### src/rtl/gray_pkg.sv
// ============================================================================
// gray_pkg : shared width limits, step decode type and Gray conversion helpers
// Revision : 1.0
// ============================================================================
`default_nettype none

package gray_pkg;

  localparam int unsigned GRAY_WIDTH_MIN = 2;
  localparam int unsigned GRAY_WIDTH_MAX = 16;

  typedef enum logic [1:0] {
    OP_HOLD = 2'd0,
    OP_LOAD = 2'd1,
    OP_UP   = 2'd2,
    OP_DOWN = 2'd3
  } gray_op_e;

  // Bits at or above 'width' are forced to zero in both helpers.
  function automatic logic [GRAY_WIDTH_MAX-1:0] bin2gray(
    input logic [GRAY_WIDTH_MAX-1:0] bin_v,
    input int                        width
  );
    logic [GRAY_WIDTH_MAX-1:0] mask;
    mask = '0;
    for (int i = 0; i < int'(GRAY_WIDTH_MAX); i++) begin
      if (i < width) mask[i] = 1'b1;
    end
    return (bin_v ^ (bin_v >> 1)) & mask;
  endfunction

  function automatic logic [GRAY_WIDTH_MAX-1:0] gray2bin(
    input logic [GRAY_WIDTH_MAX-1:0] gray_v,
    input int                        width
  );
    logic [GRAY_WIDTH_MAX-1:0] res;
    logic                      acc;
    res = '0;
    acc = 1'b0;
    for (int i = int'(GRAY_WIDTH_MAX) - 1; i >= 0; i--) begin
      if (i < width) begin
        acc    = acc ^ gray_v[i];
        res[i] = acc;
      end
    end
    return res;
  endfunction

endpackage

`default_nettype wire

### src/rtl/gray2bin.sv
// ============================================================================
// gray2bin : combinational Gray-to-binary converter (prefix XOR from the MSB)
// Revision : 1.0
// ============================================================================
`default_nettype none

module gray2bin #(
  parameter int unsigned WIDTH = 3
) (
  input  logic [WIDTH-1:0] gray_i,
  output logic [WIDTH-1:0] bin_o
);

  // Each bit reduces its own slice so no bit depends on another output bit.
  for (genvar i = 0; i < WIDTH; i++) begin : g_prefix
    assign bin_o[i] = ^gray_i[WIDTH-1:i];
  end

endmodule

`default_nettype wire

### src/rtl/gray_counter.sv
// ============================================================================
// gray_counter : up/down binary-state counter with Gray output, load,
//                sticky overflow/underflow flags and a wrap pulse
// Revision     : 1.0
// ============================================================================
`default_nettype none

module gray_counter
  import gray_pkg::*;
#(
  parameter int unsigned WIDTH    = 3,
  parameter bit          SATURATE = 1'b0
) (
  input  logic             clk_i,
  input  logic             rst_i,
  input  logic             en_i,
  input  logic             dir_i,
  input  logic             load_i,
  input  logic [WIDTH-1:0] load_val_i,
  input  logic             ov_clr_i,
  output logic [WIDTH-1:0] gray_o,
  output logic [WIDTH-1:0] binary_o,
  output logic             overflow_o,
  output logic             underflow_o,
  output logic             wrap_o
);

  if ((WIDTH < GRAY_WIDTH_MIN) || (WIDTH > GRAY_WIDTH_MAX)) begin : g_width_check
    $error("gray_counter: WIDTH %0d outside %0d..%0d",
           WIDTH, GRAY_WIDTH_MIN, GRAY_WIDTH_MAX);
  end

  localparam logic [WIDTH-1:0] C_MAX_COUNT = '1;

  logic [WIDTH-1:0] bin_q, bin_d;
  logic             ovf_q, ovf_d;
  logic             unf_q, unf_d;
  logic             wrap_q, wrap_d;

  logic [WIDTH-1:0] w_load_bin;
  gray_op_e         w_op;

  gray2bin #(
    .WIDTH (WIDTH)
  ) u_gray2bin (
    .gray_i (load_val_i),
    .bin_o  (w_load_bin)
  );

  always_comb begin
    w_op = OP_HOLD;
    if (load_i) begin
      w_op = OP_LOAD;
    end else if (en_i) begin
      w_op = dir_i ? OP_UP : OP_DOWN;
    end
  end

  // Clear is applied before any set so a same-cycle crossing keeps its flag.
  always_comb begin
    bin_d  = bin_q;
    ovf_d  = ovf_q & ~ov_clr_i;
    unf_d  = unf_q & ~ov_clr_i;
    wrap_d = 1'b0;
    case (w_op)
      OP_LOAD: begin
        bin_d = w_load_bin;
      end
      OP_UP: begin
        if (bin_q == C_MAX_COUNT) begin
          ovf_d = 1'b1;
          if (!SATURATE) begin
            bin_d  = '0;
            wrap_d = 1'b1;
          end
        end else begin
          bin_d = bin_q + 1'b1;
        end
      end
      OP_DOWN: begin
        if (bin_q == '0) begin
          unf_d = 1'b1;
          if (!SATURATE) begin
            bin_d  = C_MAX_COUNT;
            wrap_d = 1'b1;
          end
        end else begin
          bin_d = bin_q - 1'b1;
        end
      end
      default: begin
      end
    endcase
  end

  always_ff @(posedge clk_i) begin
    if (rst_i) begin
      bin_q  <= '0;
      ovf_q  <= 1'b0;
      unf_q  <= 1'b0;
      wrap_q <= 1'b0;
    end else begin
      bin_q  <= bin_d;
      ovf_q  <= ovf_d;
      unf_q  <= unf_d;
      wrap_q <= wrap_d;
    end
  end

  assign gray_o      = bin_q ^ (bin_q >> 1);
  assign binary_o    = bin_q;
  assign overflow_o  = ovf_q;
  assign underflow_o = unf_q;
  assign wrap_o      = wrap_q;

endmodule

`default_nettype wire
### config.mk
export PLATFORM = asap7
export DESIGN_NAME = gray_counter
export DESIGN_NICKNAME = d
export VERILOG_FILES = /design/src/rtl/gray_pkg.sv /design/src/rtl/gray2bin.sv /design/src/rtl/gray_counter.sv
export SDC_FILE = /design/constraint.sdc
export NUM_CORES = 1
export LEC_CHECK = 0
export ABC_AREA = 1
export BUFFER_PORTS_ARGS = -buffer_cell BUFx2_ASAP7_75t_R
export CAP_MARGIN = 20
export CORE_MARGIN = 1.2
export CORE_UTILIZATION = 30
export CORNER = BC
export CTS_CLUSTER_SIZE = 8
export DETAILED_ROUTE_END_ITERATION = 12
export PLACE_DENSITY = 0.53
export SLEW_MARGIN = 20
export SYNTH_ARGS = -nofsm -noshare
export SYNTH_HDL_FRONTEND = slang
export SYNTH_SLANG_ARGS = --single-unit
### constraint.sdc
# times in ps, capacitances in fF
create_clock -name clk_i -period 301 [get_ports clk_i]
set_input_delay 30.1 -clock clk_i [delete_from_list [all_inputs] [get_ports clk_i]]
set_output_delay 30.1 -clock clk_i [all_outputs]
set_load 2 [all_outputs]
# Word-level counts from Yosys, hierarchy flattened

Index checks and enable logic that the tools add are counted.

Bits in registers: 6
Input port bits: 9
Output and inout port bits: 9
Word-level logic and storage cells: 31

Add/sub/neg operators: 2
Equality and inequality tests: 4
Muxes and demuxes: 13
Bitwise logic cells: 4
Reductions and logical operators: 4

Operators by type and width:

| cell                | number |
|---|---|
| $pmux 3 s3          | 1 |
| $mux 1              | 7 |
| $mux 3              | 2 |
| $eq 2x2->1 const B  | 2 |
| $mux 2              | 2 |
| $add 3x1->3 const B | 1 |
| $eq 3x3->1 const B  | 1 |
| $logic_not 3->1     | 1 |
| $reduce_bool 3->1   | 1 |
| $reduce_xor 3->1    | 1 |
| $sub 3x1->3 const B | 1 |
| $xor 3x2->3         | 1 |
| $and 1x1->1         | 2 |
| $eq 2x1->1 const B  | 1 |
| $pmux 1 s2          | 1 |
| $reduce_xor 2->1    | 1 |
| $not 1->1           | 1 |

# Depth between registers and ports, before layout

Gate-level depths: netlist (run 1).

Depth after elaboration: 5
Depth in mapped cells: 6
Mapped depth without buffers: 6

# Hierarchy

Synthesis (run 1) repeated with hierarchy kept, for this count alone.

Cells, all modules: 59
Area total of the unflattened synthesis: 6.896 um^2

By module, submodules not included:

| module       | instances | cells each | area an instance (um^2) | sequential area each (um^2) |
|---|---|---|---|---|
| gray_counter | 1         | 56         | 6.474                   | 1.750 |
| gray2bin     | 1         | 3          | 0.423                   | 0.000 |

# Worst setup path after synthesis (run 1)

No wires, ideal clock.

Path type: reg-to-reg
Start point: reg bin_q[0] (netlist: binary_o[0])
End point: reg bin_q[1] (netlist: binary_o[1])
Setup time: 15.4 ps
Arrival time: 104.4 ps
Required time: 285.6 ps
Path slack: 181.2 ps
Stages on the path, launching flop included: 6
Buffers on the path: 1
Period minus slack after synthesis: 119.8 ps
Path through: DFFHQNx1 > BUFx6f > XOR2x2 > OAI21x1 > OAI21x1 > AOI21x1

Word-level cells in the longest chain between the ends: 3

RTL lines:

| element                             | RTL line                               | text |
|---|---|---|
| start, declared                     | gray_counter.sv:35                     | `logic [WIDTH-1:0] bin_q, bin_d;` |
| start signal, assigned              | gray_counter.sv:103                    | `bin_q <= bin_d;` |
| $sub 3x1->3 (tied with other cells) | gray_counter.sv:88                     | `bin_d = bin_q - 1'b1;` |
| $mux 3 (on tied branches)           | gray_counter.sv:81, gray_counter.sv:70 |  |
| $pmux 3 s3 *                        | gray_counter.sv:65                     | `case (w_op)` |

Every way passes the cells marked *; elsewhere a longest branch is shown, timed or not.
A chain may end at the register's enable or synchronous reset.

# Worst setup path after layout (run 1)

Start point: reg bin_q[0] (netlist: binary_o[0])
End point: out gray_o[0]

Word-level cells in the longest chain between the ends: 1

RTL lines:

| element       | RTL line            | text |
|---|---|---|
| $xor 3x2->3   | gray_counter.sv:110 | `assign gray_o = bin_q ^ (bin_q >> 1);` |
| end, declared | gray_counter.sv:21  | `output logic [WIDTH-1:0] gray_o,` |

No other way between the ends.

==> impl_metrics.csv, run 1 <==
group,metric,value,unit
run_status,status,"completed",
timing,period_share,57.0,%
setup_path,r2r_cells,4,
drt,drt-total-wl,108,um
cells_and_area,nNetsFinal,86,
cells_and_area,post-route-util,40.6,%
clock_tree,clock_path_buffers,2,
logic_synthesis,yosys.area_share.simple,25.5,%
hold_path,worstHoldPathCells,2,
drt,firstDrtPassIters,2,
logic_synthesis,synth_xor_area_share,9.26,%
drt,wl_m3,43,um
cells_and_area,diodes,0,
die,core-area,21.8,sq um
logic_synthesis,avgSynthCellArea,0.115,sq um
timing,rsz0062_at_grt,"false",
setup_path,path_class,"reg2out",
cells_and_area,final_cell_area,8.85,sq um
die,placementRows,17,
placement,gp_congestion,0.448,
setup_path,max_stage_delay,59,ps
clock_tree,postCtsHoldBufs,0,
clock_tree,postCtsSetupRepairBufs,0,
setup_path,cp.required,271,ps
cells_and_area,regArea,1.75,sq um
logic_synthesis,synth_flop_cell,"DFFHQNx1",
drt,route.antenna.remaining_nets,0,
logic_synthesis,synth_fp_nets,69,
logic_synthesis,yosys_warnings,1,
logic_synthesis,synth_fa_ha_area_share,0,%
global_route,grt-ovfl-total,0,
logic_synthesis,synth_compound_area_share,24.0,%
timing,finalCriticalPeriod,172,ps
hold_path,hp-class,"in2reg",
cells_and_area,n_fill_cell,116,
setup_path,arrival,142,ps
die,fp.dieH,7.20,um
drt,wl_m2,42,um
logic_synthesis,postSynthCellCount,60,
setup_path,start_kind,"flip-flop",
clock_tree,cts.clk_slew.worst_paths,10,ps
placement,placed_cell_area,8.63,sq um
drt,first_iter_violations,1,
die,die-area,51.9,sq um
cells_and_area,syn_to_final_growth,27.8,%
timing,clock_skew,0.970,ps
clock_tree,clock_sinks,6,
timing,fmax,5820,MHz
logic_synthesis,yosysSeqAreaShare,25.3,%
logic_synthesis,yosysTopAreaCellShare,25.3,%
cells_and_area,drive_gt1_share,36.0,%
die,start_util,31.8,%
power,p_per_area,10700,nW/um^2
global_route,grt_pass1_vias,509,
placement,dp_hpwl,97.3,um
logic_synthesis,synth_most_common_cell,"INVx1",
logic_synthesis,yosys.area.top_type,"DFFHQNx1",
placement,io_buffers,17,
power,p_leak,4.71,nW
timing,tightest_slew,55.7,ps
cells_and_area,stdcell_count,109,
die,io_pins,18,
clock_tree,cts_tree,"built",
global_route,grt_max_degree,8,
die,dieWidth,7.20,um
logic_synthesis,synth_cell_types,17,
drt,vias_per_cell,4.35,
setup_path,cp-end-kind,"output pin",
setup_path,critical-path-slowest-cell,"DFFHQNx1",
drt,drc,0,
setup_path,path_cells,"XOR2x2 > BUFx2",
timing,slew_viol_final,0,
clock_tree,cts-buffers-inserted,3,
logic_synthesis,async_flop_share,0,%
logic_synthesis,synth_comb_area_leader,"simple AND/OR/NAND/NOR gates",
logic_synthesis,netlist_top_cells_count,"INVx1 (12), AOI21x1 (8), NAND2x1 (7), DFFHQNx1 (6)",
timing,finalHoldViolCount,0,
drt,m4_wirelength,14,um
logic_synthesis,syn_area,6.93,sq um
power,p_total,0.0950,mW
clock_tree,ctsResizeCount,0,
setup_path,cp_max_fo,7,
timing,setup_viol,0,
logic_synthesis,yosys_register_bits,6,
drt,dr_total_vias,474,
logic_synthesis,yosys-top-cells-area,"DFFHQNx1 (25%), AOI21x1 (13%), NAND2x1 (8.8%), INVx1 (7.6%), NAND3x1 (6.9%)",
timing,final.setup.tns,0,ps
clock_tree,clk_latency,26,ps
clock_tree,cts_root_buf,"BUFx2",
timing,relSlewSlack,82.6,%
cells_and_area,multi_input_area,4.07,sq um
power,peakVddDrop,2.44,mV
global_route,grtUsageTotal,3.00,%
placement,placed_cells,106,
clock_tree,h-tree-depth,1,
flow_run,maxCapViolCount,0,
drt,wire_per_inst,0.991,um
global_route,grt_pass1_wl,192,um
[through the flow]
stage,hold slack [ps],worst slack (ps)
floorplan,25.9,181
global placement,45.5,160
detailed placement,45.3,159
CTS,16.4,129
global route,16.5,124
finish,16.6,129
[report_power, final]
part           internal (mW)  leakage (nW)  switching (mW)
registers             0.0328         0.971         0.00430
clock network         0.0133         0.130          0.0114
logic                 0.0159          3.61          0.0173
total                 0.0620          4.71          0.0330
[worst max-delay path, delay by kind of cell (launching register included)]
family / cells / cell delay, ps
xor gates and xnor gates: 1 / 39
buffers and inverters: 1 / 17
DFF: 1 / 59
[cell type report]
cell class | instances | area share, %
Sequential cell | 6 | 19.8
Inverter | 13 | 6.59
Timing Repair Buffer | 17 | 14.0
Clock buffer | 3 | 2.47
Tap cell | 34 | 11.2
Multi-Input combinational cell | 36 | 46.0
[layout by cell type, fill, tap and decap left out, drive strengths merged]
cell type / Yosys / routed
OR3: 1 / 1
AO21: 3 / 3
AOI21: 8 / 8
NOR2: 4 / 4
BUF: 5 / 20
OR2: 1 / 1
NAND2: 8 / 8
XOR2: 3 / 3
OAI21: 4 / 4
NAND3: 3 / 3
DFFHQN: 6 / 6
XNOR2: 1 / 1
INV: 13 / 13
[cell families (layout without fill, tap and decap cells)]
group                  Yosys count  in the layout
AND/OR/NAND/NOR                 17             17
AO/OA/AOI/OAI                   15             15
buffers and inverters           18             33
flip-flops                       6              6
XOR/XNOR                         4              4
[sequential cells by signal, summed over array words and instances, names as in the netlist]
name,cells
binary_o,3
overflow_o,1
underflow_o,1
wrap_o,1
[metal layers]
layer  GRT usage, %  share of wire, %  vias to the layer above
M3             4.82                40                       22
M7                0                 0                        -
M5             2.78               7.4                        2
M2             5.92                39                      230
M6                0                 0                        0
M1                -                 -                      211
M4             1.56                13                        9
[final timing paths]
check              startpoint     endpoint  slack [ps]
setup / recovery  binary_o[0]    gray_o[0]         129
hold / removal          rst_i  underflow_o          17
setup reg to reg  binary_o[0]   overflow_o         173
hold reg to reg   underflow_o  underflow_o          48
Note: power is estimated with default switching activity, not from simulation.
==> run 2: changes to the inputs <==
PLACE_DENSITY = 0.55   (was 0.53)
clock period = 150 ps   (was 301 ps; I/O delays follow)
==> impl_metrics.csv, run 2 (synthesis gave the netlist of run 1 again) <==
group,metric,value,unit
run_status,status,"completed",
drt,route.antenna.remaining_nets,0,
global_route,grt_pass1_wl,197,um
cells_and_area,largest_register_ffs,3,
global_route,grt_pass1_vias,505,
setup_path,rr_endpoint,"overflow_o",
timing,final.setup.tns,0,ps
cells_and_area,final_common_cell,"BUFx2",
clock_tree,cts.clk_slew.worst_paths,10,ps
setup_path,path_cells,"XOR2x2 > BUFx2",
timing,slew_viol_final,0,
power,p_sw_share,34.3,%
timing,period_share,96.1,%
timing,finalCriticalPeriod,144,ps
hold_path,hp-class,"in2reg",
clock_tree,clk_latency,27,ps
power,power_frac_clock,25.1,%
timing,setup_viol,0,
hold_path,holdCritStartpoint,"rst_i",
drt,firstDrtPassIters,2,
clock_tree,clock_path_buffers,2,
setup_path,cp.required,135,ps
flow_run,maxCapViolCount,0,
cells_and_area,multi_input_area,4.07,sq um
placement,dp_hpwl,102,um
timing,rsz0062_at_grt,"false",
setup_path,start_kind,"flip-flop",
setup_path,reg2reg_from,"binary_o[0]",
hold_path,min_to,"overflow_o",
global_route,grtUsageTotal,3.21,%
setup_path,cp-end-kind,"output pin",
clock_tree,h-tree-depth,1,
setup_path,crit_family,"flip-flops",
timing,finalHoldViolCount,0,
die,start_util,31.8,%
power,power.switching,0.0683,mW
power,peakVddDrop,5.88,mV
power,p_leak,5.14,nW
cells_and_area,layout_common_cells,"BUFx2 (20), INVx1 (12), AOI21x1 (8), NAND2x1 (7)",
power,p_comb_share,38.6,%
timing,fmax,6940,MHz
power,p_int,0.131,mW
global_route,grt-ovfl-total,0,
placement,gp_congestion,0.448,
drt,drc,0,
cells_and_area,regArea,1.78,sq um
setup_path,reg2reg_slack,19,ps
drt,wire_per_inst,1.04,um
cells_and_area,drive_gt1_share,41.8,%
setup_path,critical-path-slowest-cell,"DFFHQNx2",
clock_tree,cts_root_buf,"BUFx2",
drt,dr_total_vias,489,
hold_path,worstHoldPathCells,2,
drt,first_iter_violations,3,
die,placementRows,17,
clock_tree,clock_sinks,6,
setup_path,arrival,129,ps
global_route,grt_max_degree,8,
timing,tightest_slew,45.2,ps
die,die-area,51.9,sq um
die,dieWidth,7.20,um
drt,drt-total-wl,118,um
timing,relSlewSlack,85.9,%
die,core-area,21.8,sq um
clock_tree,cts-buffers-inserted,3,
setup_path,timing.critical_path.buf_inv,1,
power,p_per_area,21600,nW/um^2
cells_and_area,final_cell_area,9.23,sq um
setup_path,cp_max_fo,7,
setup_path,r2r_cells,5,
cells_and_area,nNetsFinal,90,
cells_and_area,diodes,0,
drt,vias_per_cell,4.33,
clock_tree,cts_tree,"built",
setup_path,path_class,"reg2out",
die,io_pins,18,
cells_and_area,n_fill_cell,127,
placement,io_buffers,17,
timing,clock_skew,1.08,ps
power,seqPwrFrac,36.4,%
die,fp.dieH,7.20,um
placement,placed_cell_area,8.63,sq um
setup_path,max_stage_delay,52,ps
cells_and_area,syn_to_final_growth,33.3,%
-- run 2: cell count changes in the layout (fill, tap and decap cells not counted) --
cell      before  now
DFFHQNx1       6    4
BUFx3          0    4
DFFHQNx2       0    2
-- run 2: worst register-to-register path, stage by stage (launching register included) --
cell      delay (ps)
DFFHQNx2          43
BUFx3             20
OR3x1             27
INVx1             10
NAND2x1           11
AOI21x1           10
-- run 2: cell type report --
| class | count | share of cell area [%] |
|---|---|---|
| multi-input cells | 36 | 44.1 |
| well taps | 34 | 10.7 |
| flip-flops and latches | 6 | 19.3 |
| repair buffers | 21 | 17.2 |
| inverters | 13 | 6.32 |
| clock buffers | 3 | 2.37 |
-- run 2: worst max-delay path by stage --
stage | from | endpoint | slack (ps) | cells past startpoint
after detailed placement | binary_o[0] | binary_o[1] | 17 | 4
final | binary_o[1] | gray_o[0] | 6 | 2
after global routing | binary_o[1] | gray_o[0] | 1 | 2
after global placement | binary_o[0] | binary_o[1] | 19 | 4
after CTS | binary_o[1] | gray_o[0] | 2 | 2
after floorplan | binary_o[0] | binary_o[1] | 30 | 5
-- run 2: routing by layer --
layer / up-vias / global-route usage, % / routed length (um) / share of wire, %
M6: 0 / 0 / 0 / 0
M4: 11 / 1.72 / 13 / 11
M3: 23 / 5.33 / 47 / 40
M1: 219 / - / - / -
M5: 0 / 3.45 / 12 / 10
M7: - / 0 / 0 / 0
M2: 236 / 5.70 / 45 / 38
-- run 2: timing repair --
item / in CTS / in global routing
endpoints found under the setup margin: 1 / 1
hold buffers: 0 / 0
cloned: 0 / 0
gates resized for setup: 2 / 0
setup buffers: 2 / 2
-- run 2: power by group through the flow --
stage	sequential [mW]	combinational, mW	clock [mW]
after floorplan	0.0688	0.0638	0
after global placement	0.0760	0.0675	0
after detailed placement	0.0763	0.0677	0
after CTS	0.0731	0.0733	0.0505
after global routing	0.0728	0.0807	0.0537
final	0.0723	0.0768	0.0498
-- run 2: stage by stage --
| stage | cells | setup slack [ps] | hold WS [ps] | total power, mW | utilization (%) |
|---|---|---|---|---|---|
| after floorplan | 60 | 30.2 | 10.8 | 0.133 | - |
| after global placement | 106 | 18.9 | 30.2 | 0.144 | 39.6 |
| after detailed placement | 106 | 16.7 | 30.6 | 0.144 | 39.6 |
| after CTS | 111 | 2.05 | 1.43 | 0.197 | 41.5 |
| after global routing | 113 | 1.21 | 1.09 | 0.207 | 42.3 |
| final | 113 | 5.81 | 1.12 | 0.199 | 42.3 |
==> run 3: changes to the inputs <==
CORE_UTILIZATION = 40   (was 30)
PLACE_DENSITY = 0.69   (was 0.55)
SKIP_CTS_REPAIR_TIMING = 1   (was default)
==> impl_metrics.csv, run 3 (synthesis gave the netlist of run 1 again) <==
group,metric,value,unit
run_status,status,"completed",
drt,drc,0,
cells_and_area,largest_register_ffs,3,
drt,wire_per_inst,1.04,um
setup_path,cp_max_fo,6,
setup_path,path_class,"reg2out",
global_route,grt-busiest-layer,"M2",
cells_and_area,drive_gt1_share,41.0,%
clock_tree,cts_tree,"built",
setup_path,cp-end-kind,"output pin",
timing,finalHoldViolCount,0,
timing,whs,0.991,ps
clock_tree,h-tree-depth,1,
placement,placed_cells,100,
cells_and_area,diodes,0,
die,placementRows,14,
global_route,grtUsageTotal,3.57,%
timing,relSlewSlack,85.8,%
setup_path,rr_endpoint,"overflow_o",
global_route,groute.layer.m2.usage,7.13,%
placement,dp_hpwl,96.8,um
cells_and_area,layout_common_cells,"BUFx2 (20), INVx1 (12), AOI21x1 (8), NAND2x1 (7)",
timing,finalCriticalPeriod,142,ps
power,p_per_area,21900,nW/um^2
cells_and_area,syn_to_final_growth,29.5,%
global_route,m4_usage,2.27,%
hold_path,holdCritStartpoint,"rst_i",
clock_tree,cts.clk_slew.worst_paths,10,ps
hold_path,min_to,"wrap_o",
drt,first_iter_violations,3,
timing,fmax,7070,MHz
die,core-area,15.5,sq um
clock_tree,clock_sinks,6,
timing,final.setup.tns,0,ps
die,die-area,43.0,sq um
die,io_pins,18,
setup_path,reg2reg_from,"binary_o[1]",
cells_and_area,post-route-util,57.8,%
die,dieWidth,6.56,um
drt,wl_m2,46,um
cells_and_area,stdcell_count,106,
setup_path,reg2reg_slack,17,ps
setup_path,critical-path-slowest-cell,"DFFHQNx1",
setup_path,max_stage_delay,54,ps
global_route,grt_pass1_wl,188,um
cells_and_area,nNetsFinal,89,
clock_tree,cts_root_buf,"BUFx2",
die,start_util,44.6,%
power,peakVddDrop,4.43,mV
timing,rsz0062_at_grt,"false",
setup_path,start_kind,"flip-flop",
setup_path,path_cells,"XOR2x2 > BUFx2",
drt,route.antenna.remaining_nets,0,
timing,slew_viol_final,0,
clock_tree,clock_path_buffers,2,
flow_run,maxCapViolCount,0,
hold_path,hp-class,"in2reg",
drt,drt-total-wl,110,um
clock_tree,cts-buffers-inserted,3,
global_route,grt_pass1_vias,455,
placement,gp_congestion,0.451,
timing,tightest_slew,45.4,ps
drt,dr_total_vias,478,
setup_path,arrival,127,ps
clock_tree,clk_latency,26,ps
die,fp.dieH,6.56,um
setup_path,cp.required,135,ps
power,p_total,0.196,mW
hold_path,worstHoldPathCells,2,
cells_and_area,final_common_cell,"BUFx2",
setup_path,r2r_cells,5,
placement,io_buffers,17,
drt,wl_m3,45,um
timing,setup_viol,0,
global_route,use_m3,5.66,%
drt,vias_per_cell,4.51,
timing,clock_skew,0.904,ps
drt,m4_wirelength,10,um
drt,firstDrtPassIters,2,
timing,period_share,94.3,%
global_route,grt_max_degree,8,
power,p_leak,5.05,nW
global_route,grt-ovfl-total,0,
## run 3: cell count changes in the layout (fill, tap and decap cells not counted), sizes merged
cell,before,now
BUF,24,23
## run 3: cell type report
cell class	instances	area, sq um
fillers	95	6.55
multi-input cells	36	4.07
flip-flops and latches	6	1.78
repair buffers	20	1.50
well taps	28	0.816
inverters	13	0.583
clock buffers	3	0.219
## run 3: stage by stage
step,instance area (sq um),setup slack [ps]
after global placement,8.46,19.4
after detailed placement,8.46,16.8
final,8.97,8.50
after floorplan,6.93,30.2
after global routing,8.97,4.38
after CTS,8.68,-8.10
## run 3: routing by layer
layer,share of wire (%),up-vias
M7,0,-
M6,0,0
M5,6.4,0
M4,9.1,8
M3,41,30
M2,42,223
M1,-,217
## run 3: how the worst max path moves through the flow
stage                      from     endpoint  slack, ps
finish              binary_o[2]    gray_o[1]          8
global route        binary_o[2]    gray_o[1]          4
CTS                 binary_o[0]    gray_o[0]         -8
detailed placement  binary_o[0]  binary_o[1]         17
global placement    binary_o[0]  binary_o[1]         19
floorplan           binary_o[0]  binary_o[1]         30
## run 3: worst max-delay path: cells and delay by family (launching register included)
family / cells / cell delay [ps]
flip-flops: 1 / 54
XOR/XNOR: 1 / 31
buffers and inverters: 1 / 15
## run 3: power by group
group / switching [mW] / internal [mW] / total (mW)
clock: 0.0225 / 0.0266 / 0.0491
combinational: 0.0398 / 0.0360 / 0.0758
sequential: 0.00490 / 0.0666 / 0.0715
total: 0.0672 / 0.129 / 0.196
